<file path="config.mk">
export PLATFORM = asap7
export DESIGN_NAME = load_store_unit
export DESIGN_NICKNAME = d
export VERILOG_FILES = /design/src/rtl/load_store_unit.sv
export SDC_FILE = /design/constraint.sdc
export NUM_CORES = 1
export LEC_CHECK = 0
export ABC_AREA = 1
export BUFFER_PORTS_ARGS = -buffer_cell BUFx2_ASAP7_75t_R
export CORE_UTILIZATION = 60
export CORNER = TC
export CTS_CLUSTER_DIAMETER = 40
export CTS_CLUSTER_SIZE = 40
export DETAILED_ROUTE_END_ITERATION = 8
export HOLD_SLACK_MARGIN = 15.0
export MAX_ROUTING_LAYER = M5
export PLACE_DENSITY_LB_ADDON = 0.3
export SYNTH_ARGS = -nofsm -noshare
export SYNTH_HDL_FRONTEND = slang
export SYNTH_SLANG_ARGS = --single-unit
</file>
<file path="constraint.sdc">
# times in ps, capacitances in fF
create_clock -name CLK -period 545 [get_ports CLK]
set_input_delay 54.5 -clock CLK [delete_from_list [all_inputs] [get_ports CLK]]
set_output_delay 54.5 -clock CLK [all_outputs]
set_load 10 [all_outputs]
</file>
<file path="src/rtl/load_store_unit.sv">
// load_store_unit: single-outstanding load/store engine in front of a
// word-indexed DataMemory (combinational read, synchronous write).
// Sub-word and misaligned accesses are split into word accesses; sub-word
// and spanning stores use read-modify-write on each touched word.
//
// Handshake rules (both channels): a transfer happens at a rising CLK edge
// where valid and ready are both 1. req_ready is 1 only in IDLE, so at most
// one request is in flight. resp_valid stays high with stable resp_rdata and
// resp_err until the edge where resp_ready is 1.
module load_store_unit #(
  parameter int ADDR_W = 5
) (
  input  logic        CLK,
  input  logic        RST,
  input  logic        req_valid,
  output logic        req_ready,
  input  logic        req_we,
  input  logic [2:0]  req_funct3,
  input  logic [31:0] req_addr,
  input  logic [31:0] req_wdata,
  output logic        resp_valid,
  input  logic        resp_ready,
  output logic [31:0] resp_rdata,
  output logic        resp_err,
  output logic        mem_we,
  output logic [31:0] mem_addr,
  output logic [31:0] mem_wd,
  input  logic [31:0] mem_rd,
  output logic [2:0]  dbg_state
);

  typedef enum logic [2:0] {
    S_IDLE    = 3'd0,
    S_LD0     = 3'd1,
    S_LD1     = 3'd2,
    S_RMW_RD0 = 3'd3,
    S_WR0     = 3'd4,
    S_RMW_RD1 = 3'd5,
    S_WR1     = 3'd6,
    S_RESP    = 3'd7
  } state_t;

  state_t              r_state;
  state_t              w_next;

  logic                r_we;
  logic [2:0]          r_funct3;
  logic [ADDR_W-1:0]   r_word0;
  logic [1:0]          r_off;
  logic [31:0]         r_wdata;
  logic                r_err;
  logic [31:0]         r_buf0;
  logic [31:0]         r_buf1;

  logic                w_req_legal;
  logic                w_req_sw_aligned;
  logic [ADDR_W-1:0]   w_word1;
  logic                w_span;
  logic [3:0]          w_size_mask;
  logic [7:0]          w_mask8;
  logic [63:0]         w_sdata64;
  logic [63:0]         w_ld64;
  logic [31:0]         w_ld_raw;
  logic [31:0]         w_ld_ext;
  logic                w_unused;

  // Address bits above the memory's word index are deliberately ignored.
  assign w_unused = ^req_addr[31:ADDR_W+2];

  // Legal loads: LB LH LW LBU LHU; legal stores: SB SH SW.
  assign w_req_legal = req_we ? (!req_funct3[2] && !(req_funct3[1] && req_funct3[0]))
                              : (!(req_funct3[1] && req_funct3[0]) && !(req_funct3[2] && req_funct3[1]));

  // A full aligned word store needs no read of the old word.
  assign w_req_sw_aligned = req_we && (req_funct3 == 3'b010) && (req_addr[1:0] == 2'b00);

  // Second word wraps around the top of memory.
  assign w_word1 = r_word0 + 1'b1;

  // Spanning: halfword at offset 3, or any misaligned word.
  assign w_span = ((r_funct3[1:0] == 2'b01) && (r_off == 2'd3)) ||
                  ((r_funct3[1:0] == 2'b10) && (r_off != 2'd0));

  assign w_size_mask = (r_funct3[1:0] == 2'b00) ? 4'b0001 :
                       (r_funct3[1:0] == 2'b01) ? 4'b0011 :
                       (r_funct3[1:0] == 2'b10) ? 4'b1111 : 4'b0000;

  // Byte-lane enables and store data across the two-word window
  // (low half = word0, high half = word1).
  assign w_mask8   = {4'b0000, w_size_mask} << r_off;
  assign w_sdata64 = {32'h0, r_wdata} << {r_off, 3'b000};

  // Load bytes start at buf0 lane `offset` and continue into buf1.
  assign w_ld64   = {r_buf1, r_buf0} >> {r_off, 3'b000};
  assign w_ld_raw = w_ld64[31:0];

  function automatic logic [31:0] f_merge(input logic [31:0] old_w,
                                          input logic [31:0] new_w,
                                          input logic [3:0]  lanes);
    logic [31:0] res;
    for (int i = 0; i < 4; i++) begin
      res[i*8 +: 8] = lanes[i] ? new_w[i*8 +: 8] : old_w[i*8 +: 8];
    end
    return res;
  endfunction

  // Sign/zero extension of the assembled load bytes.
  always_comb begin
    w_ld_ext = 32'h0;
    case (r_funct3)
      3'b000:  w_ld_ext = {{24{w_ld_raw[7]}}, w_ld_raw[7:0]};
      3'b001:  w_ld_ext = {{16{w_ld_raw[15]}}, w_ld_raw[15:0]};
      3'b010:  w_ld_ext = w_ld_raw;
      3'b100:  w_ld_ext = {24'h0, w_ld_raw[7:0]};
      3'b101:  w_ld_ext = {16'h0, w_ld_raw[15:0]};
      default: w_ld_ext = 32'h0;
    endcase
  end

  // State register.
  always_ff @(posedge CLK) begin
    if (!RST) r_state <= S_IDLE;
    else      r_state <= w_next;
  end

  // Next-state logic.
  always_comb begin
    w_next = r_state;
    case (r_state)
      S_IDLE: begin
        if (req_valid) begin
          if (!w_req_legal)          w_next = S_RESP;
          else if (!req_we)          w_next = S_LD0;
          else if (w_req_sw_aligned) w_next = S_WR0;
          else                       w_next = S_RMW_RD0;
        end
      end
      S_LD0:     w_next = w_span ? S_LD1 : S_RESP;
      S_LD1:     w_next = S_RESP;
      S_RMW_RD0: w_next = S_WR0;
      S_WR0:     w_next = w_span ? S_RMW_RD1 : S_RESP;
      S_RMW_RD1: w_next = S_WR1;
      S_WR1:     w_next = S_RESP;
      S_RESP:    w_next = resp_ready ? S_IDLE : S_RESP;
      default:   w_next = S_IDLE;
    endcase
  end

  // Request latch at accept, and word capture in the read states.
  always_ff @(posedge CLK) begin
    if (!RST) begin
      r_we     <= 1'b0;
      r_funct3 <= 3'b000;
      r_word0  <= '0;
      r_off    <= 2'b00;
      r_wdata  <= 32'h0;
      r_err    <= 1'b0;
      r_buf0   <= 32'h0;
      r_buf1   <= 32'h0;
    end else begin
      if (r_state == S_IDLE && req_valid) begin
        r_we     <= req_we;
        r_funct3 <= req_funct3;
        r_word0  <= req_addr[ADDR_W+1:2];
        r_off    <= req_addr[1:0];
        r_wdata  <= req_wdata;
        r_err    <= !w_req_legal;
      end
      if (r_state == S_LD0 || r_state == S_RMW_RD0) r_buf0 <= mem_rd;
      if (r_state == S_LD1 || r_state == S_RMW_RD1) r_buf1 <= mem_rd;
    end
  end

  // Outputs decoded from state; memory writes are blocked while in reset.
  always_comb begin
    req_ready  = (r_state == S_IDLE) && RST;
    resp_valid = 1'b0;
    resp_rdata = 32'h0;
    resp_err   = 1'b0;
    mem_we     = 1'b0;
    mem_addr   = 32'h0;
    mem_wd     = 32'h0;
    case (r_state)
      S_LD0, S_RMW_RD0: mem_addr = {{(32-ADDR_W){1'b0}}, r_word0};
      S_LD1, S_RMW_RD1: mem_addr = {{(32-ADDR_W){1'b0}}, w_word1};
      S_WR0: begin
        mem_we   = 1'b1;
        mem_addr = {{(32-ADDR_W){1'b0}}, r_word0};
        mem_wd   = f_merge(r_buf0, w_sdata64[31:0], w_mask8[3:0]);
      end
      S_WR1: begin
        mem_we   = 1'b1;
        mem_addr = {{(32-ADDR_W){1'b0}}, w_word1};
        mem_wd   = f_merge(r_buf1, w_sdata64[63:32], w_mask8[7:4]);
      end
      S_RESP: begin
        resp_valid = 1'b1;
        resp_err   = r_err;
        resp_rdata = (!r_we && !r_err) ? w_ld_ext : 32'h0;
      end
      default: ;
    endcase
    if (!RST) mem_we = 1'b0;
  end

  assign dbg_state = r_state;

endmodule
</file>
* Yosys cells after proc, flatten, opt, wreduce, memory -nomap -nowiden
Index checks and enable logic that the tools add are counted.
Word-level totals: register bits 111, input bits 104, output and inout bits 103, word-level logic and storage cells 87
Operators by class: add/sub/neg operators 1, equality and inequality tests 16, shifts and indexed selects 3, mux-type cells 29, reductions and logical operators 29
Operators with widths (count):
- case mux 32 bit (5 select lines) | 1
- 2-to-1 mux 32 bit | 2
- 2-to-1 mux 8 bit | 8
- case mux 32 bit (2 select lines) | 1
- left shift 32 x 5 -> 64 bit | 1
- right shift 64 x 5 -> 32 bit | 1
- case mux 3 bit (7 select lines) | 1
- == test 3 bit (second input constant) | 6
- 2-to-1 mux 3 bit | 6
- == test 3 x 2 -> 1 bit (second input constant) | 4
- 2-to-1 mux 4 bit | 3
- logical AND 1 bit | 11
- case mux 5 bit (2 select lines) | 1
- left shift 4 x 2 -> 8 bit | 1
- == test 3 x 1 -> 1 bit (second input constant) | 2
- zero test 1 bit | 6
- zero test 3 bit | 2
- OR reduction 3 bit | 2
- adder 5 x 1 -> 5 bit (second input constant) | 1
- 2-to-1 mux 1 bit | 5
- == test 2 bit (second input constant) | 2
- zero test 2 bit | 2
- OR reduction 2 bit | 2
- logical OR 1 bit | 3
- other kinds (4) | 4

* Logic depth before layout (Yosys ltp)
Gate-level depths: netlist (run 1).
depth after elaboration 8, depth in mapped cells 9, depth with buffers taken out 7

* Worst setup path before layout (run 1)
No wires, ideal clock.
path type reg2out, start point register r_state[2] (netlist: dbg_state[2]), end point output port resp_rdata[0], arrival 287.6 ps, required time 490.5 ps, setup slack 202.9 ps, cell stages (with the launch flop) 9, path buffers 3, path through DFFHQNx1 > INVx5 > AND3x1 > BUFx6f > INVx2 > OR3x1 > BUFx6f > BUFx12f > AOI21x1
Between the ends: longest elaborated chain between the ends 2
RTL lines:
- start, declared | RTL line 43 | state_t r_state;
- start signal, assigned | RTL line 123 | else r_state <= w_next;
- == test 3 bit | RTL line 183 | case (r_state)
- 2-to-1 mux 32 bit | RTL line 183
- end, declared | RTL line 23 | output logic [31:0] resp_rdata,
No other way between the ends.

* Worst setup path in the final report (run 1)
start point register r_off[0], end point output port resp_rdata[22]
Between the ends: longest elaborated chain between the ends 4
RTL lines:
- start, declared | RTL line 49 | logic [1:0] r_off;
- start signal, assigned | RTL line 165 | r_off <= req_addr[1:0];
- right shift 64 x 5 -> 32 bit | RTL line 94 | assign w_ld64 = {r_buf1, r_buf0} >> {r_off, 3'b000};
- case mux 32 bit (5 select lines) | RTL line 110 | case (r_funct3)
- 2-to-1 mux 32 bit | RTL line 199 | resp_rdata = (!r_we && !r_err) ? w_ld_ext : 32'h0;
- 2-to-1 mux 32 bit | RTL line 183
No other way between the ends.

==> metrics.csv, run 1 <==
metric;value;unit
cpMostUsedCell;AOI21x1;
slew_violations;0;
crit_buf_inv;3;
crit_fanout;95;
synthArstFlopShare;0;
fin_crit_sh;0.9968;
fin_crit;543.2;ps
maxCapViolCount;0;
rows;53;
ys_seq_elements;111;
path_clk_slew;35;ps
cp_slowest_cell;DFFHQNx3;
relSlewSlack;0.2395;
gr-total-overflow;0;
fp.dieH;16.55;µm
critPathCaptureType;primary output;
setup_tns;0;ps
synth_area;126.9;µm²
netlist_instances;1051;
whs_path_depth;4;
pre_cts_slack;91.36;ps
p_sw;924.3;µW
die_x;16.55;µm
routed_via_density;7.603;
critPathLaunch;r_off[0];
worst_slack;1.762;ps
place_hpwl;2288;µm
r2r_cells;6;
cts_buffer_depth;2;
syn_avg_cell_area;0.1208;µm²
area_growth;12.75;%
pwr-share-comb;0.617;
crit_type;reg -> out;
grt_max_degree;96;
grt_pass1_vias;9568;
layout_common_cells;BUFx2, OAI21x1, AOI21x1;
drc_errors;0;
final-setup-viol-count;0;
synth_cell_types;34;
seq_area_frac_synth;0.2550;
drt-total-wl;3114;µm
core_area;207.1;µm²
swShare;0.5132;
initial_utilization;0.6130;
grt_pass1_wl;4834;µm
grt_usage;0.1760;
worst-endpoint-required;491;ps
sequentialPowerShare;0.290;
yosysWarnings;1;
tightest_slew;243.4;ps
cts_max_level;3;
ant_nets;0;
slowest_delay;94;ps
die-area;273.7;µm²
peakVddDrop;4.348;mV
cts_buffers;9;
drt_first_pass_iters;4;
cts_tree;built;
nFillCells;1189;
final_common_cell;BUFx2;
cp.depth;8;
outcome;complete, no violations;
insertedDiodeCount;0;
rsz0062_at_grt;no;
skew;5.468;ps
insertion_delay;71;ps
hold_viol_final;0;
vias;10170;
wl_per_cell;2.329;µm
drive_gt1_frac;0.3842;
internal_power;876.7;µW
path_delay_family;buffers and inverters;
p_per_area;12580;nW/µm²
drt_iter0_drc;188;
cp-start-kind;register;
r2r-start;dbg_state[0];
synth_ff_type;DFFHQNx1;
path_cells;BUFx10, NOR2x1, OAI21x1, AOI21x1, NOR2x2, BUFx6f, AOI21x1, BUFx2;
p_leak;0.1233;µW
finalNetCount;1330;
hold_class;in -> reg;
clock-root-buffer;BUFx4;
cts.sinks;111;
p_clk_frac;0.093;
hp-start;req_wdata[27];
cp.arrival;489;ps
io_pins;207;
fmax;1841;MHz
port_buffers;154;
place.gp.congestion;0.6632;
[registers in the layout, summed over array words and instances, names as in the netlist]
| name | cells |
|---|---|
| r_buf0 | 32 |
| r_buf1 | 32 |
| r_wdata | 32 |
| r_word0 | 5 |
| dbg_state | 3 |
| r_funct3 | 3 |
| r_off | 2 |
| r_err | 1 |
| r_we | 1 |
[routing by layer]
layer	routed length, µm	share of wire	track usage	vias up
M7	0	0	-	-
M1	-	-	-	3920
M5	114	0.037	0.03525	0
M4	343	0.11	0.02926	133
M3	1598	0.51	0.2881	679
M6	0	0	-	0
M2	1058	0.34	0.3017	5433
[through the flow]
| stage | cells | util | hold slack, ps | power [µW] | instance area [µm²] |
|---|---|---|---|---|---|
| after floorplan | 1077 | - | 54.25 | 1517 | 128.1 |
| after global placement | 1227 | 0.6446 | 56.56 | 1604 | 133.5 |
| after detailed placement | 1227 | 0.6446 | 56.95 | 1616 | 133.5 |
| after CTS | 1324 | 0.6858 | 16.02 | 1785 | 142.0 |
| after global routing | 1337 | 0.6911 | 14.59 | 1854 | 143.1 |
| final | 1337 | 0.6911 | 16.48 | 1801 | 143.1 |
[synthesized netlist by cell type, types with 17 or more instances]
master | n | area [µm²]
OA211x2 | 32 | 3.732
DFFHQNx1 | 111 | 32.37
AO21x1 | 34 | 2.974
NAND2x1 | 93 | 8.136
BUFx3 | 21 | 1.837
AND2x2 | 79 | 6.911
AOI211x1 | 17 | 2.974
INVx1 | 35 | 1.531
NOR2x1 | 51 | 4.461
OAI21x1 | 185 | 21.58
AOI21x1 | 151 | 17.61
OA21x2 | 57 | 5.817
BUFx2 | 89 | 6.488
[power groups by stage]
stage                     combinational, µW  sequential [µW]  clock [µW]
after floorplan                        1030              491           0
after global placement                 1070              533           0
after detailed placement               1080              533           0
after CTS                              1100              521         167
after global routing                   1150              527         174
final                                  1110              522         167
[final cells by class]
type,instances,area (µm²),share of cell area
Sequential cell,111,32.41,0.2264
Clock buffer,11,1.793,0.01253
Inverter,47,2.391,0.01671
Clock inverter,5,0.8311,0.005806
Timing Repair Buffer,261,19.77,0.1381
Tap cell,106,3.091,0.02160
Multi-Input combinational cell,769,81.66,0.5705
Tie cell,27,1.181,0.008251
[worst register-to-register path, stage by stage, from the launching register on]
cell and delay (ps):
DFFHQNx1 80, INVx2 40, NAND2x1 37, NAND2x1 16, NAND2x1 23, BUFx3 78, OA21x2 98
[cells by family after synthesis]
group / synth area share
AO/OA/AOI/OAI: 0.4376
AND/OR/NAND/NOR: 0.2006
buffers and inverters: 0.1014
flip-flops: 0.2550
XOR/XNOR: 0.005053
other: 0.0003446
[repair_timing]
item	CTS	global route
endpoints found under the setup margin	0	32
setup buffers	0	2
resized for setup	0	3
hold buffers	81	11
endpoints found under the hold margin	108	11
[path summary, 6_finish.rpt]
kind,end,slack [ps]
worst max-delay path,resp_rdata[22],2
worst min-delay path,r_wdata[27],16
worst max register to register,r_buf1[8],161
worst min register to register,r_wdata[14],55
Power figures use the tool's default switching activity.
==> inputs of run 2 (changes only) <==
--- a/config.mk
+++ b/config.mk
@@ -5,7 +5,6 @@
 export SDC_FILE = /design/constraint.sdc
 export NUM_CORES = 1
 export LEC_CHECK = 0
-export ABC_AREA = 1
 export BUFFER_PORTS_ARGS = -buffer_cell BUFx2_ASAP7_75t_R
 export CORE_UTILIZATION = 60
 export CORNER = TC
==> run 2 against run 1 <==
- final cell count is 5.7% lower
- core utilization rose by 0.24 points
- final area fell by 10%
==> metrics.csv, run 2 <==
metric;value;unit
routed_via_density;8.144;
layout_common_cells;BUFx2, OA211x2, AO21x1;
io_pins;207;
syn_avg_cell_area;0.1135;µm²
drive_gt1_frac;0.4651;
m3WireLength;1511;µm
insertedDiodeCount;0;
tightest_slew;212.5;ps
final-setup-viol-count;0;
synth_top_area_share;0.2854;
busiest_layer;M2;
clock-root-buffer;BUFx4;
cts.sinks;111;
use_m4;0.04551;
synth_commonest_cells;OA211x2, AO21x1, BUFx2, NAND2x1, DFFHQNx1;
ant_nets;0;
core_area;185.2;µm²
skew;5.256;ps
peakVddDrop;3.131;mV
cp_slowest_cell;DFFHQNx3;
setup_tns;0;ps
outcome;complete, no violations;
grtUsagem3;0.3009;
worst_slack;19.12;ps
p_leak;0.1209;µW
path_cells;BUFx10, OA211x2, AO21x1, AO21x2, BUFx2;
critPathCaptureType;primary output;
grt_max_degree;130;
maxCapViolCount;0;
initial_utilization;0.6125;
fin_crit_sh;0.9649;
crit_buf_inv;2;
drc_errors;0;
cts_max_level;3;
wl_per_cell;2.534;µm
yosysMostFrequentCell;OA211x2;
place.gp.congestion;0.6964;
reg.largest.list;r_buf0: 32 flops, r_buf1: 32 flops, r_wdata: 32 flops;
crit_type;reg -> out;
cts_tree;built;
m2_usage;0.3384;
yosys.area.top_type;DFFHQNx1;
area_growth;13.23;%
slowest_delay;118;ps
gr-total-overflow;0;
worst-endpoint-required;491;ps
die-area;248.0;µm²
ys_seq_elements;111;
synth_cell_types;29;
cts_buffer_depth;2;
grt_usage;0.1972;
path_clk_slew;33;ps
synth_area;113.4;µm²
cp-start-kind;register;
synthArstFlopShare;0;
slew_violations;0;
insertion_delay;70;ps
drt-total-wl;3195;µm
fp.dieH;15.75;µm
grt_pass1_wl;4748;µm
postCtsSetupBuffers;0;
rsz0062_at_grt;no;
wl_m2;1008;µm
finalNetCount;1260;
fmax;1902;MHz
seq_area_frac_synth;0.2854;
hold_buffers;66;
relSlewSlack;0.3359;
synthTopCellsByArea;DFFHQNx1, OA211x2, AO21x1, NAND2x1, BUFx2;
hold_viol_final;0;
yosysWarnings;1;
drt_first_pass_iters;5;
final_common_cell;BUFx2;
hold_class;in -> reg;
cts_buffers;9;
vias;10270;
crit_fanout;129;
port_buffers;154;
pre_cts_slack;109.2;ps
fin_crit;525.9;ps
netlist_instances;999;
p_per_area;10510;nW/µm²
place_hpwl;2321;µm
rows;50;
path_delay_family;compound AO/OA/AOI/OAI gates;
grt_pass1_vias;9145;
cp.arrival;471;ps
synth_ff_type;DFFHQNx1;
postCtsResizedCells;0;
die_x;15.75;µm
drt_iter0_drc;345;
wl_m4;507;µm
## run 2: layer usage
layer / vias to the layer above / share of wire
M1: 3828 / -
M2: 5316 / 0.32
M3: 975 / 0.47
M4: 150 / 0.16
M5: 0 / 0.053
M6: 0 / 0
M7: - / 0
## run 2: logic make-up after synthesis
logic type / count (synthesis) / share of synthesized area
compound gates: 419 / 0.3971
buf+inv: 216 / 0.1197
flops: 111 / 0.2854
other cells: 1 / 0.0003857
simple gates: 252 / 0.1975
## run 2: layout make-up
class	count	area, µm²
multi-input cells	671	67.43
flip-flops and latches	111	32.41
clock buffers	12	1.356
tie cells	27	1.181
inverters	91	4.155
fillers	1070	56.75
repair buffers	245	18.34
well taps	100	2.916
clock inverters	4	0.6269
## run 2: final timing paths
path | cells past startpoint | end | slack, ps | start
min reg2reg | 2 | r_buf1[29] | 83 | r_buf1[29]
max reg2reg | 6 | r_buf1[20] | 179 | dbg_state[2]
min | 2 | r_we | 18 | req_we
max | 5 | resp_rdata[20] | 19 | r_off[0]
## run 2: where the power goes
group	internal (µW)	total (µW)	switching [µW]
Clock	49.3	137	88.1
Combinational	332	767	435
Sequential	365	446	81.0
Total	746	1350	604
## run 2: through the flow
step | hold slack [ps] | power [µW] | area (µm²) | util | instances
after floorplan | 65.88 | 1113 | 114.6 | - | 1025
after global placement | 82.65 | 1197 | 121.0 | 0.6537 | 1171
after detailed placement | 82.40 | 1202 | 121.0 | 0.6537 | 1171
after CTS | 15.15 | 1337 | 127.8 | 0.6904 | 1253
after global routing | 15.50 | 1383 | 128.4 | 0.6935 | 1261
final | 17.94 | 1350 | 128.4 | 0.6935 | 1261
==> inputs of run 3 (changes only) <==
--- a/config.mk
+++ b/config.mk
@@ -6,7 +6,9 @@
 export NUM_CORES = 1
 export LEC_CHECK = 0
 export BUFFER_PORTS_ARGS = -buffer_cell BUFx2_ASAP7_75t_R
-export CORE_UTILIZATION = 60
+export CELL_PAD_IN_SITES_DETAIL_PLACEMENT = 0
+export CELL_PAD_IN_SITES_GLOBAL_PLACEMENT = 1
+export CORE_UTILIZATION = 45
 export CORNER = TC
 export CTS_CLUSTER_DIAMETER = 40
 export CTS_CLUSTER_SIZE = 40
==> run 3 against run 2 <==
- die area rose by 29%
- clock skew rose by 0.49 ps
- global-route usage fell by 3.8 points
- setup slack got worse by 2.8 ps
- routed wire length up 5.2%
- critical path depth up 1
- final cell count is 1.3% higher
- core utilization fell by 17 points
- critical path type unchanged
- highest routed layer unchanged
==> metrics.csv, run 3 (synthesized netlist as in run 2, its figures left out) <==
metric;value;unit
wl_per_cell;2.631;µm
cts_tree;built;
slew_violations;0;
dpl_cell_area;121.2;µm²
cts.sinks;111;
power;1368;µW
final_common_cell;BUFx2;
finalNetCount;1260;
insertedDiodeCount;0;
critPathLaunch;r_funct3[0];
m3WireLength;1676;µm
place_hpwl;2552;µm
crit_fanout;19;
cts_buffer_depth;2;
cts_max_level;3;
core_area;247.8;µm²
maxCapViolCount;0;
setup_tns;0;ps
drc_errors;0;
io_pins;207;
final_core_util;0.5201;
seq_area;32.41;µm²
path_delay_family;simple AND/OR/NAND/NOR gates;
nFillCells;1506;
crit_type;reg -> out;
cp-start-kind;register;
skew;5.742;ps
wl_m4;269;µm
grt_usage;0.1594;
p_leak;0.1207;µW
path_cells;INVx1, OR3x1, AND3x1, AO32x1, AO21x1, BUFx2;
insertion_delay;70;ps
hold_viol_final;0;
critPathCaptureType;primary output;
grt_pass1_wl;4915;µm
ant_nets;0;
p_per_area;10620;nW/µm²
place.gp.congestion;0.6643;
port_buffers;154;
drt_first_pass_iters;4;
rows;58;
fmax;1892;MHz
wl_m2;1312;µm
outcome;complete, no violations;
clock-root-buffer;BUFx4;
fp.dieH;17.88;µm
crit_buf_inv;2;
drt_iter0_drc;308;
path_clk_slew;37;ps
die_x;17.88;µm
reg.largest.list;r_buf0: 32 flops, r_buf1: 32 flops, r_wdata: 32 flops;
grt_pass1_vias;8779;
layout_common_cells;BUFx2, OA211x2, AO21x1;
cts_buffers;9;
grt_max_degree;62;
fin_crit;528.7;ps
hp-start;req_wdata[12];
final-setup-viol-count;0;
slowest_delay;94;ps
relSlewSlack;0.4509;
drive_gt1_frac;0.4651;
area_growth;13.61;%
cp_slowest_cell;DFFHQNx1;
r2r-start;r_funct3[0];
hold_class;in -> reg;
rsz0062_at_grt;no;
gr-total-overflow;0;
die-area;319.5;µm²
routed_via_density;7.800;
peakVddDrop;3.037;mV
fin_crit_sh;0.9700;
cp.arrival;474;ps
worst-endpoint-required;491;ps
initial_utilization;0.4577;
stdcell_area;128.9;µm²
postCtsSetupBuffers;0;
multi_input_area;67.43;µm²
vias;9960;
tightest_slew;175.7;ps
drt-total-wl;3360;µm
run 3: final cells by class:
| class | count | area share |
|---|---|---|
| inverters | 91 | 0.03225 |
| multi-input cells | 671 | 0.5233 |
| flip-flops and latches | 111 | 0.2515 |
| clock buffers | 11 | 0.01109 |
| repair buffers | 245 | 0.1408 |
| clock inverters | 5 | 0.005657 |
| tie cells | 27 | 0.009165 |
| well taps | 116 | 0.02625 |
run 3: tightest hold or removal path, stage by stage:
cell and delay [ps]:
BUFx2 15, BUFx2 17, OA211x2 29
run 3: layer usage:
| layer | global-route usage | up-vias | share of wire |
|---|---|---|---|
| M1 | - | 3828 | - |
| M2 | 0.2905 | 5392 | 0.39 |
| M3 | 0.2527 | 628 | 0.50 |
| M4 | 0.02252 | 112 | 0.080 |
| M5 | 0.02744 | 0 | 0.030 |
| M6 | - | 0 | 0 |
| M7 | - | - | 0 |
run 3: final timing paths:
check	slack, ps	to	cells after the start
setup / recovery	16	mem_wd[7]	6
hold / removal	26	r_wdata[12]	3
setup reg to reg	169	dbg_state[2]	5
hold reg to reg	82	r_buf1[24]	2
run 3: timing repair:
item | 4_1_cts | 5_1_grt
endpoints found under the hold margin | 82 | 2
gates resized for setup | 0 | 0
hold buffers | 74 | 2
run 3: power by group:
group | internal (µW) | leakage [µW] | total [µW] | switching (µW)
registers | 365 | 0.0251 | 447 | 82.2
logic | 328 | 0.0930 | 772 | 444
clock network | 56.6 | 0.00258 | 149 | 92.2
run 3: stage by stage:
stage                     worst slack, ps  std cells  hold WS, ps
after floorplan                     165.5       1025        65.88
after global placement              106.3       1185        82.39
after detailed placement            99.65       1185        82.06
after CTS                           16.75       1275        15.36
after global routing                2.143       1277        20.92
final                               16.33       1277        25.72
